File: config.mk
export PLATFORM = asap7
export DESIGN_NAME = cache_controller_flat
export DESIGN_NICKNAME = d
export VERILOG_FILES = /design/src/rtl/cache_pkg.sv /design/src/rtl/cache_controller_if.sv /design/src/rtl/sat_counter.sv /design/src/rtl/cache_controller.sv /design/src/flat_wrapper.sv
export SDC_FILE = /design/constraint.sdc
export NUM_CORES = 1
export LEC_CHECK = 0
export ABC_AREA = 1
export BUFFER_PORTS_ARGS = -buffer_cell BUFx2_ASAP7_75t_R
export CAP_MARGIN = 20
export CORE_ASPECT_RATIO = 0.9
export CORE_MARGIN = 1.2
export CORE_UTILIZATION = 49
export CORNER = TC
export CTS_CLUSTER_DIAMETER = 15
export CTS_CLUSTER_SIZE = 40
export DETAILED_ROUTE_END_ITERATION = 10
export PLACE_DENSITY = 0.79
export SYNTH_ARGS = -nofsm -noshare
export SYNTH_HDL_FRONTEND = slang
export SYNTH_SLANG_ARGS = --single-unit
export TNS_END_PERCENT = 100
File: constraint.sdc
# times in ps, capacitances in fF
create_clock -name clock -period 310 [get_ports clock]
set_clock_uncertainty 20 [all_clocks]
set_input_delay 46.5 -clock clock [delete_from_list [all_inputs] [get_ports clock]]
set_output_delay 46.5 -clock clock [all_outputs]
set_load 2 [all_outputs]
File: src/rtl/cache_pkg.sv
// Shared types and constants for the cache controller: FSM state encoding,
// address field widths and a word-select helper for 128-bit lines.
package cache_pkg;

    localparam int TAG_W          = 3;
    localparam int INDEX_W        = 10;
    localparam int OFFSET_W       = 2;
    localparam int WORDS_PER_LINE = 4;
    localparam int WORD_BITS      = 32;
    localparam int LINE_BITS      = WORD_BITS * WORDS_PER_LINE;

    typedef enum logic [2:0] {
        IDLE,
        LOOKUP,
        MEM_WAIT,
        REFILL,
        RESP
    } state_t;

    // Offset 0 is the least-significant word of the line.
    function automatic logic [WORD_BITS-1:0] select_word(
        input logic [LINE_BITS-1:0] line,
        input logic [OFFSET_W-1:0]  off
    );
        logic [WORD_BITS-1:0] word;
        word = '0;
        for (int i = 0; i < WORDS_PER_LINE; i++) begin
            if (int'(off) == i) begin
                word = line[i*WORD_BITS +: WORD_BITS];
            end
        end
        return word;
    endfunction

endpackage

File: src/rtl/cache_controller_if.sv
// Bus bundle between the controller and its environment (CPU load port,
// cache array, memory model, statistics). The master view belongs to the
// controller; the slave view to whatever surrounds it.
interface cache_controller_if #(
    parameter int ADDR_W = 15,
    parameter int WORD_W = 32,
    parameter int LINE_W = 128,
    parameter int CNT_W  = 16
);
    // CPU load port
    logic              cpu_req;
    logic [ADDR_W-1:0] cpu_addr;
    logic              cpu_ready;
    logic              cpu_valid;
    logic [WORD_W-1:0] cpu_data;
    // Cache array
    logic [ADDR_W-1:0] cache_addr;
    logic              cache_hit;
    logic [WORD_W-1:0] cache_data;
    logic              cache_fill_en;
    logic [LINE_W-1:0] cache_fill_data;
    // Main memory
    logic              mem_req;
    logic [ADDR_W-1:0] mem_addr;
    logic              mem_ack;
    logic [LINE_W-1:0] mem_data;
    // Statistics
    logic              clear_stats;
    logic [CNT_W-1:0]  hit_count;
    logic [CNT_W-1:0]  miss_count;

    modport master (
        input  cpu_req, cpu_addr, cache_hit, cache_data, mem_ack, mem_data, clear_stats,
        output cpu_ready, cpu_valid, cpu_data, cache_addr, cache_fill_en, cache_fill_data,
               mem_req, mem_addr, hit_count, miss_count
    );

    modport slave (
        output cpu_req, cpu_addr, cache_hit, cache_data, mem_ack, mem_data, clear_stats,
        input  cpu_ready, cpu_valid, cpu_data, cache_addr, cache_fill_en, cache_fill_data,
               mem_req, mem_addr, hit_count, miss_count
    );
endinterface

File: src/rtl/sat_counter.sv
// Up-counter that sticks at its maximum value; clear beats increment.
module sat_counter #(
    parameter int W = 16
) (
    input  logic         clock,
    input  logic         reset_n,
    input  logic         inc_i,
    input  logic         clr_i,
    output logic [W-1:0] count_o
);
    logic [W-1:0] count_q, count_d;

    // Next count: clear first, otherwise increment unless already saturated.
    always_comb begin
        count_d = count_q;
        if (clr_i) begin
            count_d = '0;
        end else if (inc_i && (count_q != {W{1'b1}})) begin
            count_d = count_q + W'(1);
        end
    end

    // Count register.
    always_ff @(posedge clock or negedge reset_n) begin
        if (!reset_n) begin
            count_q <= '0;
        end else begin
            count_q <= count_d;
        end
    end

    assign count_o = count_q;
endmodule

File: src/rtl/cache_controller.sv
// Direct-mapped read-only cache sequencer: probes the cache for one CPU word
// read at a time, refills a 128-bit line from memory on a miss, returns the
// word, and keeps saturating hit/miss statistics.
module cache_controller
    import cache_pkg::*;
#(
    parameter int ADDR_W = 15,
    parameter int WORD_W = 32,
    parameter int LINE_W = 128,
    parameter int CNT_W  = 16
) (
    input  logic               clock,
    input  logic               reset_n,
    cache_controller_if.master bus
);
    localparam int BLK_W = TAG_W + INDEX_W;

    state_t            state_q, state_d;
    logic [ADDR_W-1:0] addr_q, addr_d;
    logic [ADDR_W-1:0] mem_addr_q, mem_addr_d;
    logic              mem_req_q, mem_req_d;
    logic              fill_en_q, fill_en_d;
    logic              cpu_valid_q, cpu_valid_d;
    logic [WORD_W-1:0] cpu_data_q, cpu_data_d;
    logic [LINE_W-1:0] line_q, line_d;
    logic              hit_inc, miss_inc;

    // State and datapath registers; reset returns everything to a quiet IDLE,
    // which also drops an outstanding mem_req at once.
    always_ff @(posedge clock or negedge reset_n) begin
        if (!reset_n) begin
            state_q     <= IDLE;
            addr_q      <= '0;
            mem_addr_q  <= '0;
            mem_req_q   <= 1'b0;
            fill_en_q   <= 1'b0;
            cpu_valid_q <= 1'b0;
            cpu_data_q  <= '0;
            line_q      <= '0;
        end else begin
            state_q     <= state_d;
            addr_q      <= addr_d;
            mem_addr_q  <= mem_addr_d;
            mem_req_q   <= mem_req_d;
            fill_en_q   <= fill_en_d;
            cpu_valid_q <= cpu_valid_d;
            cpu_data_q  <= cpu_data_d;
            line_q      <= line_d;
        end
    end

    // Next-state decode; mem_ack only matters while waiting for memory.
    always_comb begin
        state_d = state_q;
        case (state_q)
            IDLE:     if (bus.cpu_req) state_d = LOOKUP;
            LOOKUP:   state_d = bus.cache_hit ? RESP : MEM_WAIT;
            MEM_WAIT: if (bus.mem_ack) state_d = REFILL;
            REFILL:   state_d = RESP;
            RESP:     state_d = IDLE;
            default:  state_d = IDLE;
        endcase
    end

    // Registered-output next values; strobes default low, data holds.
    always_comb begin
        addr_d      = addr_q;
        mem_addr_d  = mem_addr_q;
        mem_req_d   = mem_req_q;
        fill_en_d   = 1'b0;
        cpu_valid_d = 1'b0;
        cpu_data_d  = cpu_data_q;
        line_d      = line_q;
        hit_inc     = 1'b0;
        miss_inc    = 1'b0;
        case (state_q)
            IDLE: begin
                if (bus.cpu_req) addr_d = bus.cpu_addr;
            end
            LOOKUP: begin
                if (bus.cache_hit) begin
                    cpu_data_d  = bus.cache_data;
                    cpu_valid_d = 1'b1;
                    hit_inc     = 1'b1;
                end else begin
                    mem_addr_d = {addr_q[OFFSET_W +: BLK_W], {OFFSET_W{1'b0}}};
                    mem_req_d  = 1'b1;
                    miss_inc   = 1'b1;
                end
            end
            MEM_WAIT: begin
                // The fill strobe is raised here so it is high throughout REFILL.
                if (bus.mem_ack) begin
                    line_d    = bus.mem_data;
                    mem_req_d = 1'b0;
                    fill_en_d = 1'b1;
                end
            end
            REFILL: begin
                // Return the word from the captured line rather than re-probing.
                cpu_data_d  = select_word(line_q, addr_q[OFFSET_W-1:0]);
                cpu_valid_d = 1'b1;
            end
            default: ;
        endcase
    end

    sat_counter #(.W(CNT_W)) u_hit_cnt (
        .clock   (clock),
        .reset_n (reset_n),
        .inc_i   (hit_inc),
        .clr_i   (bus.clear_stats),
        .count_o (bus.hit_count)
    );

    sat_counter #(.W(CNT_W)) u_miss_cnt (
        .clock   (clock),
        .reset_n (reset_n),
        .inc_i   (miss_inc),
        .clr_i   (bus.clear_stats),
        .count_o (bus.miss_count)
    );

    assign bus.cpu_ready       = (state_q == IDLE);
    assign bus.cpu_valid       = cpu_valid_q;
    assign bus.cpu_data        = cpu_data_q;
    assign bus.cache_addr      = addr_q;
    assign bus.cache_fill_en   = fill_en_q;
    assign bus.cache_fill_data = line_q;
    assign bus.mem_req         = mem_req_q;
    assign bus.mem_addr        = mem_addr_q;
endmodule
File: src/flat_wrapper.sv
// flat-port wrapper written by rule: the top's interface ports become plain ports
module cache_controller_flat import cache_pkg::*;
#(
    parameter int ADDR_W = 15,
    parameter int WORD_W = 32,
    parameter int LINE_W = 128,
    parameter int CNT_W  = 16
)
  (clock, reset_n, bus_cpu_req, bus_cpu_addr, bus_cache_hit, bus_cache_data, bus_mem_ack, bus_mem_data, bus_clear_stats, bus_cpu_ready, bus_cpu_valid, bus_cpu_data, bus_cache_addr, bus_cache_fill_en, bus_cache_fill_data, bus_mem_req, bus_mem_addr, bus_hit_count, bus_miss_count);
  cache_controller_if #(.ADDR_W(ADDR_W), .WORD_W(WORD_W), .LINE_W(LINE_W), .CNT_W(CNT_W)) bus_i ();
  input  logic clock;
  input  logic reset_n;
  input wire logic [$bits(bus_i.cpu_req)-1:0] bus_cpu_req;
  input wire logic [$bits(bus_i.cpu_addr)-1:0] bus_cpu_addr;
  input wire logic [$bits(bus_i.cache_hit)-1:0] bus_cache_hit;
  input wire logic [$bits(bus_i.cache_data)-1:0] bus_cache_data;
  input wire logic [$bits(bus_i.mem_ack)-1:0] bus_mem_ack;
  input wire logic [$bits(bus_i.mem_data)-1:0] bus_mem_data;
  input wire logic [$bits(bus_i.clear_stats)-1:0] bus_clear_stats;
  output wire logic [$bits(bus_i.cpu_ready)-1:0] bus_cpu_ready;
  output wire logic [$bits(bus_i.cpu_valid)-1:0] bus_cpu_valid;
  output wire logic [$bits(bus_i.cpu_data)-1:0] bus_cpu_data;
  output wire logic [$bits(bus_i.cache_addr)-1:0] bus_cache_addr;
  output wire logic [$bits(bus_i.cache_fill_en)-1:0] bus_cache_fill_en;
  output wire logic [$bits(bus_i.cache_fill_data)-1:0] bus_cache_fill_data;
  output wire logic [$bits(bus_i.mem_req)-1:0] bus_mem_req;
  output wire logic [$bits(bus_i.mem_addr)-1:0] bus_mem_addr;
  output wire logic [$bits(bus_i.hit_count)-1:0] bus_hit_count;
  output wire logic [$bits(bus_i.miss_count)-1:0] bus_miss_count;
  assign bus_i.cpu_req = bus_cpu_req;
  assign bus_i.cpu_addr = bus_cpu_addr;
  assign bus_i.cache_hit = bus_cache_hit;
  assign bus_i.cache_data = bus_cache_data;
  assign bus_i.mem_ack = bus_mem_ack;
  assign bus_i.mem_data = bus_mem_data;
  assign bus_i.clear_stats = bus_clear_stats;
  assign bus_cpu_ready = bus_i.cpu_ready;
  assign bus_cpu_valid = bus_i.cpu_valid;
  assign bus_cpu_data = bus_i.cpu_data;
  assign bus_cache_addr = bus_i.cache_addr;
  assign bus_cache_fill_en = bus_i.cache_fill_en;
  assign bus_cache_fill_data = bus_i.cache_fill_data;
  assign bus_mem_req = bus_i.mem_req;
  assign bus_mem_addr = bus_i.mem_addr;
  assign bus_hit_count = bus_i.hit_count;
  assign bus_miss_count = bus_i.miss_count;
  cache_controller #(.ADDR_W(ADDR_W), .WORD_W(WORD_W), .LINE_W(LINE_W), .CNT_W(CNT_W)) u_core (.clock(clock), .reset_n(reset_n), .bus(bus_i));
endmodule
==> results of run 1 <==
## worst max path at each step
| stage | end | slack (ps) | depth (start not counted) |
|---|---|---|---|
| 2_1_floorplan | u_core.u_miss_cnt.count_o[10] | 0.2 | 7 |
| 3_3_place_gp | u_core.u_miss_cnt.count_o[0] | 12 | 7 |
| 3_5_place_dp | u_core.u_miss_cnt.count_o[0] | 8 | 7 |
| 4_1_cts | bus_hit_count[11] | 0.7 | 3 |
| 5_1_grt | u_core.bus.cache_fill_data[79] | -26 | 7 |
| 6_report | u_core.bus.cache_fill_data[79] | -39 | 7 |
## final cells by class
class,instances,area (µm²)
clock inverters,1,0.1895
flip-flops and latches,226,85.67
clock buffers,9,1.356
repair buffers,1031,78.76
tie cells,228,9.973
fillers,1440,91.59
inverters,240,10.64
well taps,132,3.849
multi-input cells,780,75.93
## worst min-delay path, stage by stage
cell	delay, ps
BUFx2	13
BUFx2	15
BUFx2	17
BUFx6f	20
BUFx3	34
## flip-flops by register name, indices dropped and copies added, names as in the netlist
name / cells
u_core.bus.cache_addr: 15
u_core.bus.cache_fill_data: 128
u_core.bus.cache_fill_en: 1
u_core.bus.cpu_data: 32
u_core.bus.cpu_valid: 1
u_core.bus.mem_addr: 13
u_core.bus.mem_req: 1
u_core.state_q: 3
u_core.u_hit_cnt.count_o: 16
u_core.u_miss_cnt.count_o: 16
## stage by stage
| step | instances | TNS [ps] |
|---|---|---|
| after floorplan | 1567 | 0 |
| after global placement | 2073 | 0 |
| after detailed placement | 2073 | 0 |
| after CTS | 2507 | 0 |
| after global routing | 2647 | -1228 |
| final | 2647 | -1689 |
## cells by family after synthesis
group                     after synthesis  synth area share
AOI/OAI and AO/OA                     372            0.2072
xor gates and xnor gates               13           0.01165
buffers and inverters                 333           0.09825
DFF                                   226            0.4787
other                                   2         0.0004888
and+or+nand+nor                       395            0.2037
## power groups by stage
stage / clock network (mW) / registers (mW) / logic, mW
global route: 0.368 / 1.45 / 2.71
floorplan: 0 / 1.46 / 1.59
global placement: 0 / 1.46 / 2.30
detailed placement: 0 / 1.46 / 2.31
CTS: 0.348 / 1.43 / 2.47
finish: 0.350 / 1.44 / 2.62
## repair_timing
item | in CTS | in global routing
endpoints found under the hold margin | 338 | 85
setup buffers | 5 | 14
gates resized for setup | 8 | 21
setup endpoints to repair | 3 | 164
pin swaps | 1 | 5
cloned | 1 | 2
hold buffers | 419 | 123
## layer usage
| layer | routed length (µm) | vias up |
|---|---|---|
| M7 | 9 | - |
| M6 | 2 | 4 |
| M5 | 350 | 6 |
| M4 | 1003 | 342 |
| M3 | 3226 | 2051 |
| M2 | 1666 | 9478 |
| M1 | - | 6417 |
## layout by cell type (no fill, tap or decap), types with 2 or more instances in the layout
| master | n |
|---|---|
| BUFx4 | 3 |
| BUFx6f | 18 |
| OA21x2 | 5 |
| XOR2x2 | 13 |
| NOR3x1 | 12 |
| BUFx10 | 4 |
| AND2x2 | 9 |
| BUFx2 | 942 |
| AOI211x1 | 4 |
| NOR2x1 | 91 |
| NAND3x1 | 7 |
| TIELOx1 | 2 |
| TIEHIx1 | 226 |
| INVx1 | 233 |
| NAND2x2 | 5 |
| BUFx24 | 2 |
| AOI21x1 | 56 |
| AO21x1 | 226 |
| BUFx4f | 2 |
| BUFx3 | 62 |
| NAND2x1 | 49 |
| BUFx8 | 6 |
| INVx2 | 5 |
| NOR2x2 | 7 |
| AND3x1 | 211 |
| OAI21x1 | 80 |
| DFFASRHQNx1 | 226 |
==> flow_summary.yaml, run 1 <==
status:
  status: "finished, violations left"
  failed_checks: "setup timing"
clock_network:
  tritoncts: "done"
  cts.path.max_buffers: 3
  clock_latency_ps: 93
  htreeDepth: 1
  root_buffer: "BUFx4"
  clkSinkCount: 226
  path_clk_slew_ps: 44
  cts-buffers-inserted: 9
global_route:
  grt_max_degree: 129
  grt_pass1_wl_um: 8724
  grt_use_total: 0.1454
  m4_usage: 0.04705
  top_usage_layer: "M3"
  m3_usage: 0.3114
  gr-total-overflow: 0
  grt_pass1_vias: 16060
  use_m2: 0.3080
place:
  place_area_um2: 222.4
  pre_cts_slack_ps: 7.648
  io_buffer_count: 404
  dp_hpwl_um: 3828
  gp_congestion: 0.5886
pwr:
  pwr-share-comb: 0.594
  seqPwrFrac: 0.327
  p_int_mw: 2.502
  powerDensity_mw_per_mm2: 16540
  power_mw: 4.405
  swShare: 0.4320
  p_sw_mw: 1.903
  power_leakage_nw: 204.4
  clkPwrFrac: 0.079
  ir_drop_mv: 6.987
finish:
  diodes: 0
  fin_util: 0.7441
  drive_above_1_share: 0.4338
  stdcell_area_um2: 266.4
  final_net_count: 2697
  area_growth_syn_to_layout_pct: 48.84
routing:
  post-route-drc-count: 0
  drt_pre_antenna_iters: 4
  antenna_left: 0
  drtIter0Drc: 470
  vias: 18300
  viasPerCell: 6.913
  wl_um: 6257
  wire_per_inst_um: 2.364
synthesis:
  yosysWarnings: 1
  synth_top_area_share: 0.4787
  synth_area_leaders: "DFFASRHQNx1, AO21x1, AND3x1"
  synth_common_cells: "INVx1, AO21x1, DFFASRHQNx1"
  ys_seq_area_frac: 0.4787
  syn_avg_cell_area_um2: 0.1335
  synth_area_um2: 179.0
  yosysMostFrequentCell: "INVx1"
  ys_ff_latch: 226
  synth.distinct_cells: 26
  yosys.area.top_type: "DFFASRHQNx1"
  synth-main-ff-cell: "DFFASRHQNx1"
  synthArstFlopShare: 1.000
  syn_inst: 1341
setup_path:
  worstSetupEndpointType: "flip-flop"
  reg2reg_depth: 7
  critical_path.slowest_cell: "DFFASRHQNx1"
  ff2ff_setup_slack_ps: -39
  required_ps: 363
  crit_buf_inv: 4
  worstSetupStartpointType: "flip-flop"
  rr_startpoint: "u_core.state_q[1]"
  crit_chain: "BUFx3, INVx1, AND3x2, BUFx24, AND3x1, BUFx2, AO21x1"
  critPathTopFamily: "buffers and inverters"
  reg2reg_to: "u_core.bus.cache_fill_data[79]"
  crit_path_start: "u_core.state_q[1]"
  path_max_fanout: 68
  cp.arrival_ps: 403
  critical_path_class: "reg2reg"
  max_stage_delay_ps: 69
timing:
  period_needed_ps: 349.5
  tightest_slew_ps: 223.7
  finalSetupViolCount: 82
  hold_viol_final: 0
  setup_ws_ps: -39.45
  finalCritPeriodShare: 1.127
  relSlewSlack: 0.3009
  slew_viol_final: 0
  fmax_mhz: 2862
  holdWs_ps: 0.8434
floorplanning:
  io_pins: 407
  num_rows: 66
  coreArea_um2: 358.0
  die_h_um: 20.53
  die-area_um2: 462.9
  die_w_um: 22.55
  start_util: 0.5000
worst_hold_path:
  hp-class: "in2async"
job:
  drv_cap: 0
Note: power is estimated with default switching activity, not from simulation.
==> run 2: changes to the inputs <==
--- a/config.mk
+++ b/config.mk
@@ -15,7 +15,7 @@
 export CTS_CLUSTER_DIAMETER = 15
 export CTS_CLUSTER_SIZE = 40
 export DETAILED_ROUTE_END_ITERATION = 10
-export PLACE_DENSITY = 0.79
+export PLACE_DENSITY = 0.91
 export SYNTH_ARGS = -nofsm -noshare
 export SYNTH_HDL_FRONTEND = slang
 export SYNTH_SLANG_ARGS = --single-unit
==> run 2 against run 1 <==
Compared with the run above: the run ends with hold timing, setup timing unresolved; combinational power up 2%; maximum frequency up 11%; power up 2.0%; count of clock-buffer cells in the layout unchanged; via count up 4.6%; register-to-register slack better by 35 ps; hold slack worse by 1.0 ps; largest cell class unchanged; largest power group unchanged.
==> flow_summary.yaml, run 2 (same netlist as run 1, synthesis figures left out) <==
status:
  status: "finished, violations left"
  failed_checks: "hold timing, setup timing"
finish:
  diodes: 0
  final_common_cell: "BUFx2"
  final_net_count: 2696
  area_growth_syn_to_layout_pct: 49.07
  fillers: 1252
  layoutNonFillerInstCount: 2647
  fin_util: 0.7453
  layout_common_cells: "BUFx2, INVx1, AO21x1, DFFASRHQNx1, TIEHIx1"
  largest_reg_flops: 128
  multi_input_area_um2: 76.18
  stdcell_area_um2: 266.8
  drive_above_1_share: 0.4358
  seqCellArea_um2: 85.67
timing:
  rsz0062_at_grt: "true"
  hold_viol_final: 1
  finalSetupViolCount: 11
  fmax_mhz: 3177
  period_needed_ps: 314.8
  setup_ws_ps: -4.753
  tightest_slew_ps: 147.4
  setup_tns_ps: -20.42
  holdWs_ps: -0.1886
  slew_viol_final: 0
  relSlewSlack: 0.5395
  finalCritPeriodShare: 1.015
floorplanning:
  die-area_um2: 462.9
  start_util: 0.5000
  die_w_um: 22.55
  io_pins: 407
  die_h_um: 20.53
  coreArea_um2: 358.0
  num_rows: 66
worst_hold_path:
  min_path_cells: 5
  hp-class: "in2reg"
  min_from: "bus_mem_data[83]"
  whs_endpoint: "u_core.bus.cache_fill_data[83]"
setup_path:
  required_ps: 362
  reg2reg_to: "u_core.bus.cache_fill_data[6]"
  worstSetupEndpointType: "flip-flop"
  path_max_fanout: 17
  cp.arrival_ps: 366
  worstSetupStartpointType: "flip-flop"
  reg2reg_depth: 8
  rr_startpoint: "u_core.state_q[1]"
  ff2ff_setup_slack_ps: -5
  critical_path_class: "reg2reg"
routing:
  wire_per_inst_um: 2.652
  vias: 19140
  wirelength_m2_um: 1719
  viasPerCell: 7.229
  wl_m3_um: 3596
  post-route-drc-count: 0
  wl_um: 7019
  drtIter0Drc: 723
  wl_m4_um: 1258
  drt_pre_antenna_iters: 4
  antenna_left: 0
place:
  io_buffer_count: 404
  gp_congestion: 0.6112
  dp_cells: 2073
  dp_hpwl_um: 3932
  place_area_um2: 222.1
clock_network:
  clock_latency_ps: 93
  cts-buffers-inserted: 9
  root_buffer: "BUFx4"
  tritoncts: "done"
  cts.path.max_buffers: 3
  clkSinkCount: 226
  htreeDepth: 1
  path_clk_slew_ps: 43
global_route:
  grt_pass1_wl_um: 9536
  grt_use_total: 0.1607
  grt_pass1_vias: 16940
  gr-total-overflow: 0
  grt_max_degree: 129
pwr:
  ir_drop_mv: 7.248
  powerDensity_mw_per_mm2: 16840
  power_leakage_nw: 204.3
job:
  drv_cap: 0
run 2: per-layer routing:
| layer | track usage | vias up | share of wire |
|---|---|---|---|
| M7 | 0 | - | 0 |
| M6 | 0 | 0 | 0.00043 |
| M5 | 0.05107 | 8 | 0.063 |
| M4 | 0.05122 | 450 | 0.18 |
| M3 | 0.3445 | 2606 | 0.51 |
| M2 | 0.3358 | 9656 | 0.24 |
| M1 | - | 6416 | - |
run 2: final cells by class:
cell class,instances,share of cell area
well taps,132,0.01443
flip-flops and latches,226,0.3211
inverters,240,0.03995
clock inverters,2,0.0008744
multi-input cells,780,0.2856
repair buffers,1030,0.2956
clock buffers,9,0.005083
tie cells,228,0.03738
run 2: critical path, stage by stage (launching register included):
cell and delay, ps:
DFFASRHQNx1 70, BUFx3 26, INVx1 9, AND3x2 38, BUFx6f 29, BUFx6f 28, AND3x1 30, BUFx2 21
AO21x1 17
run 2: per-stage QoR:
stage               hold slack, ps  setup slack (ps)  power (mW)
floorplan                    5.337            0.2319       3.043
global placement             41.45             13.98       3.728
detailed placement           44.12             7.687       3.767
CTS                         -36.72           -0.1650       4.272
global route                -2.210            -11.69       4.591
finish                     -0.1886            -4.753       4.491
run 2: power by group:
part,internal (mW),switching (mW)
sequential,1.30,0.160
clock,0.0913,0.262
combinational,1.11,1.57
run 2: how the worst max path moves through the flow:
| stage | start | cells after the start | to | slack (ps) |
|---|---|---|---|---|
| after floorplan | u_core.u_miss_cnt.count_o[4] | 7 | u_core.u_miss_cnt.count_o[10] | 0.2 |
| after global placement | u_core.state_q[2] | 8 | u_core.bus.cpu_data[8] | 14 |
| after detailed placement | u_core.state_q[2] | 8 | u_core.bus.cpu_data[10] | 8 |
| after CTS | u_core.state_q[2] | 9 | u_core.bus.cpu_data[10] | -0.2 |
| after global routing | u_core.state_q[2] | 9 | u_core.bus.cpu_data[10] | -12 |
| final | u_core.state_q[1] | 8 | u_core.bus.cache_fill_data[6] | -5 |
run 2: timing repair:
item | 4_1_cts | 5_1_grt
gates cloned | 1 | 3
pin swaps | 1 | 7
hold buffers | 421 | 122
endpoints found under the setup margin | 3 | 135
setup buffers | 8 | 8
hold endpoints to repair | 243 | 85
==> run 3: changes to the inputs <==
--- a/config.mk
+++ b/config.mk
@@ -5,12 +5,12 @@
 export SDC_FILE = /design/constraint.sdc
 export NUM_CORES = 1
 export LEC_CHECK = 0
-export ABC_AREA = 1
+export ABC_AREA = 0
 export BUFFER_PORTS_ARGS = -buffer_cell BUFx2_ASAP7_75t_R
 export CAP_MARGIN = 20
 export CORE_ASPECT_RATIO = 0.9
 export CORE_MARGIN = 1.2
-export CORE_UTILIZATION = 49
+export CORE_UTILIZATION = 48
 export CORNER = TC
 export CTS_CLUSTER_DIAMETER = 15
 export CTS_CLUSTER_SIZE = 40
==> run 3 against run 2 <==
Compared with the run above: the flow finishes with violations (setup timing); sequential cell count stayed put; synthesized cell count is 8.2% lower; sequential power grew 3%; maximum frequency decreased by 0.48%; worst setup slack lost 1.5 ps; final area decreased by 5.5%; critical path depth is 3 lower; clock power fell by 2%; via count shrank 9.7%; critical path type unchanged; largest cell class unchanged; largest power group unchanged; highest routed layer is now M5.
==> flow_summary.yaml, run 3 <==
finish:
  seqCellArea_um2: 85.67
  final_common_cell: "BUFx2"
  fillers: 1238
  layoutNonFillerInstCount: 2504
  layout_common_cells: "BUFx2, INVx1, DFFASRHQNx1, TIEHIx1, AO21x1"
  area_growth_syn_to_layout_pct: 50.57
  final_net_count: 2556
  largest_reg_flops: 128
  drive_above_1_share: 0.5396
  diodes: 0
  multi_input_area_um2: 65.96
global_route:
  grt_use_total: 0.1475
  grt_pass1_vias: 15580
  grt_max_degree: 85
  grt_pass1_wl_um: 8389
  gr-total-overflow: 0
synthesis:
  ys_seq_area_frac: 0.5117
  synth_common_cells: "INVx1, DFFASRHQNx1, AO21x1"
  synth_top_area_share: 0.5117
  synth_area_um2: 167.4
  syn_inst: 1231
  synth_area_leaders: "DFFASRHQNx1, AO21x1, AND2x2"
  yosys.area.top_type: "DFFASRHQNx1"
  ys_ff_latch: 226
  synth-main-ff-cell: "DFFASRHQNx1"
  synthArstFlopShare: 1.000
  synth.distinct_cells: 36
  yosysWarnings: 1
  yosysMostFrequentCell: "INVx1"
  syn_avg_cell_area_um2: 0.1360
worst_hold_path:
  min_from: "bus_mem_data[39]"
  min_path_cells: 5
  hp-class: "in2reg"
  whs_endpoint: "u_core.bus.cache_fill_data[39]"
routing:
  vias: 17290
  drtIter0Drc: 581
  post-route-drc-count: 0
  drt_pre_antenna_iters: 6
  wl_um: 6079
  viasPerCell: 6.905
  wire_per_inst_um: 2.428
  antenna_left: 0
clock_network:
  clkSinkCount: 226
  tritoncts: "done"
  root_buffer: "BUFx4"
  cts.path.max_buffers: 3
  path_clk_slew_ps: 41
  htreeDepth: 1
  clock_latency_ps: 92
  cts-buffers-inserted: 9
setup_path:
  rr_startpoint: "u_core.u_miss_cnt.count_o[4]"
  path_max_fanout: 5
  worstSetupEndpointType: "flip-flop"
  worstSetupStartpointType: "flip-flop"
  crit_buf_inv: 0
  critical_path.slowest_cell: "DFFASRHQNx1"
  critical_path_class: "reg2reg"
  critPathTopFamily: "simple AND/OR/NAND/NOR gates"
  crit_chain: "OR5x1, OR5x2, AND4x2, NAND3x2, AND3x2"
  ff2ff_setup_slack_ps: -6
  max_stage_delay_ps: 69
  cp.arrival_ps: 375
  required_ps: 369
  reg2reg_depth: 5
  reg2reg_to: "u_core.u_miss_cnt.count_o[9]"
floorplanning:
  coreArea_um2: 344.0
  die_h_um: 20.12
  num_rows: 65
  die-area_um2: 444.3
  die_w_um: 22.09
  io_pins: 407
  start_util: 0.4867
job:
  drv_cap: 0
pwr:
  ir_drop_mv: 5.977
  power_mw: 4.341
  powerDensity_mw_per_mm2: 17220
  power_leakage_nw: 196.2
timing:
  rsz0062_at_grt: "true"
  holdWs_ps: 0.6916
  finalSetupViolCount: 6
  setup_tns_ps: -13.31
  tightest_slew_ps: 143.2
  slew_viol_final: 0
  hold_viol_final: 0
  setup_ws_ps: -6.264
  relSlewSlack: 0.5525
  finalCritPeriodShare: 1.020
  fmax_mhz: 3162
  period_needed_ps: 316.3
place:
  dp_cells: 1981
  io_buffer_count: 404
  gp_congestion: 0.5848
  dp_hpwl_um: 3479
status:
  failed_checks: "setup timing"
  status: "finished, violations left"
run 3: routing by layer:
layer / wire, µm / share of wire / vias up / track usage
M7: 0 / 0 / - / 0
M6: 0 / 0 / 0 / 0
M5: 331 / 0.054 / 0 / 0.04387
M4: 1085 / 0.18 / 351 / 0.05871
M3: 3102 / 0.51 / 2173 / 0.3158
M2: 1560 / 0.26 / 8823 / 0.3011
M1: - / - / 5942 / -
run 3: cell type report:
class	instances	area share
well taps	130	0.01504
clock inverters	1	0.0007518
tie cells	228	0.03956
inverters	234	0.04106
clock buffers	9	0.005378
multi-input cells	694	0.2616
repair buffers	982	0.2968
flip-flops and latches	226	0.3398
run 3: cells by family after synthesis:
| group | synth area share |
|---|---|
| simple gates | 0.1983 |
| other cells | 0.0005225 |
| buf+inv | 0.09404 |
| xor+xnor | 0.007837 |
| flops | 0.5117 |
| compound gates | 0.1877 |
run 3: worst max-delay path by stage:
stage | start | to | slack [ps] | cells after the start
after floorplan | u_core.u_miss_cnt.count_o[0] | u_core.u_miss_cnt.count_o[9] | -13 | 5
after global placement | u_core.u_miss_cnt.count_o[4] | u_core.u_miss_cnt.count_o[9] | 7 | 5
after detailed placement | u_core.u_miss_cnt.count_o[4] | u_core.u_miss_cnt.count_o[9] | 2 | 5
after CTS | u_core.u_miss_cnt.count_o[4] | u_core.u_miss_cnt.count_o[9] | -5 | 5
after global routing | u_core.u_miss_cnt.count_o[4] | u_core.u_miss_cnt.count_o[9] | -12 | 5
final | u_core.u_miss_cnt.count_o[4] | u_core.u_miss_cnt.count_o[9] | -6 | 5
run 3: worst reg2reg max path, stage by stage (launching register included):
cell         delay (ps)
DFFASRHQNx1          69
OR5x1                62
OR5x2                69
AND4x2               35
NAND3x2              19
AND3x2               30
run 3: through the flow:
stage          setup WS (ps)    util  cell area [µm²]
3_5_place_dp           1.867  0.6162            212.0
5_1_grt               -11.69  0.7329            252.1
6_report              -6.264  0.7329            252.1
3_3_place_gp           6.592  0.6162            212.0
4_1_cts               -5.280  0.7074            243.4
2_1_floorplan         -13.09       -            177.4
run 3: what timing repair did:
action,4_1_cts,5_1_grt
endpoints found under the hold margin,298,96
hold buffers,400,96
pin swaps,4,9
gates cloned,1,3
setup endpoints to repair,6,96
setup buffers,4,9
run 3: report_power, final:
group | internal [mW] | switching [mW]
logic | 1.21 | 1.27
clock network | 0.0909 | 0.257
registers | 1.28 | 0.237
total | 2.57 | 1.77
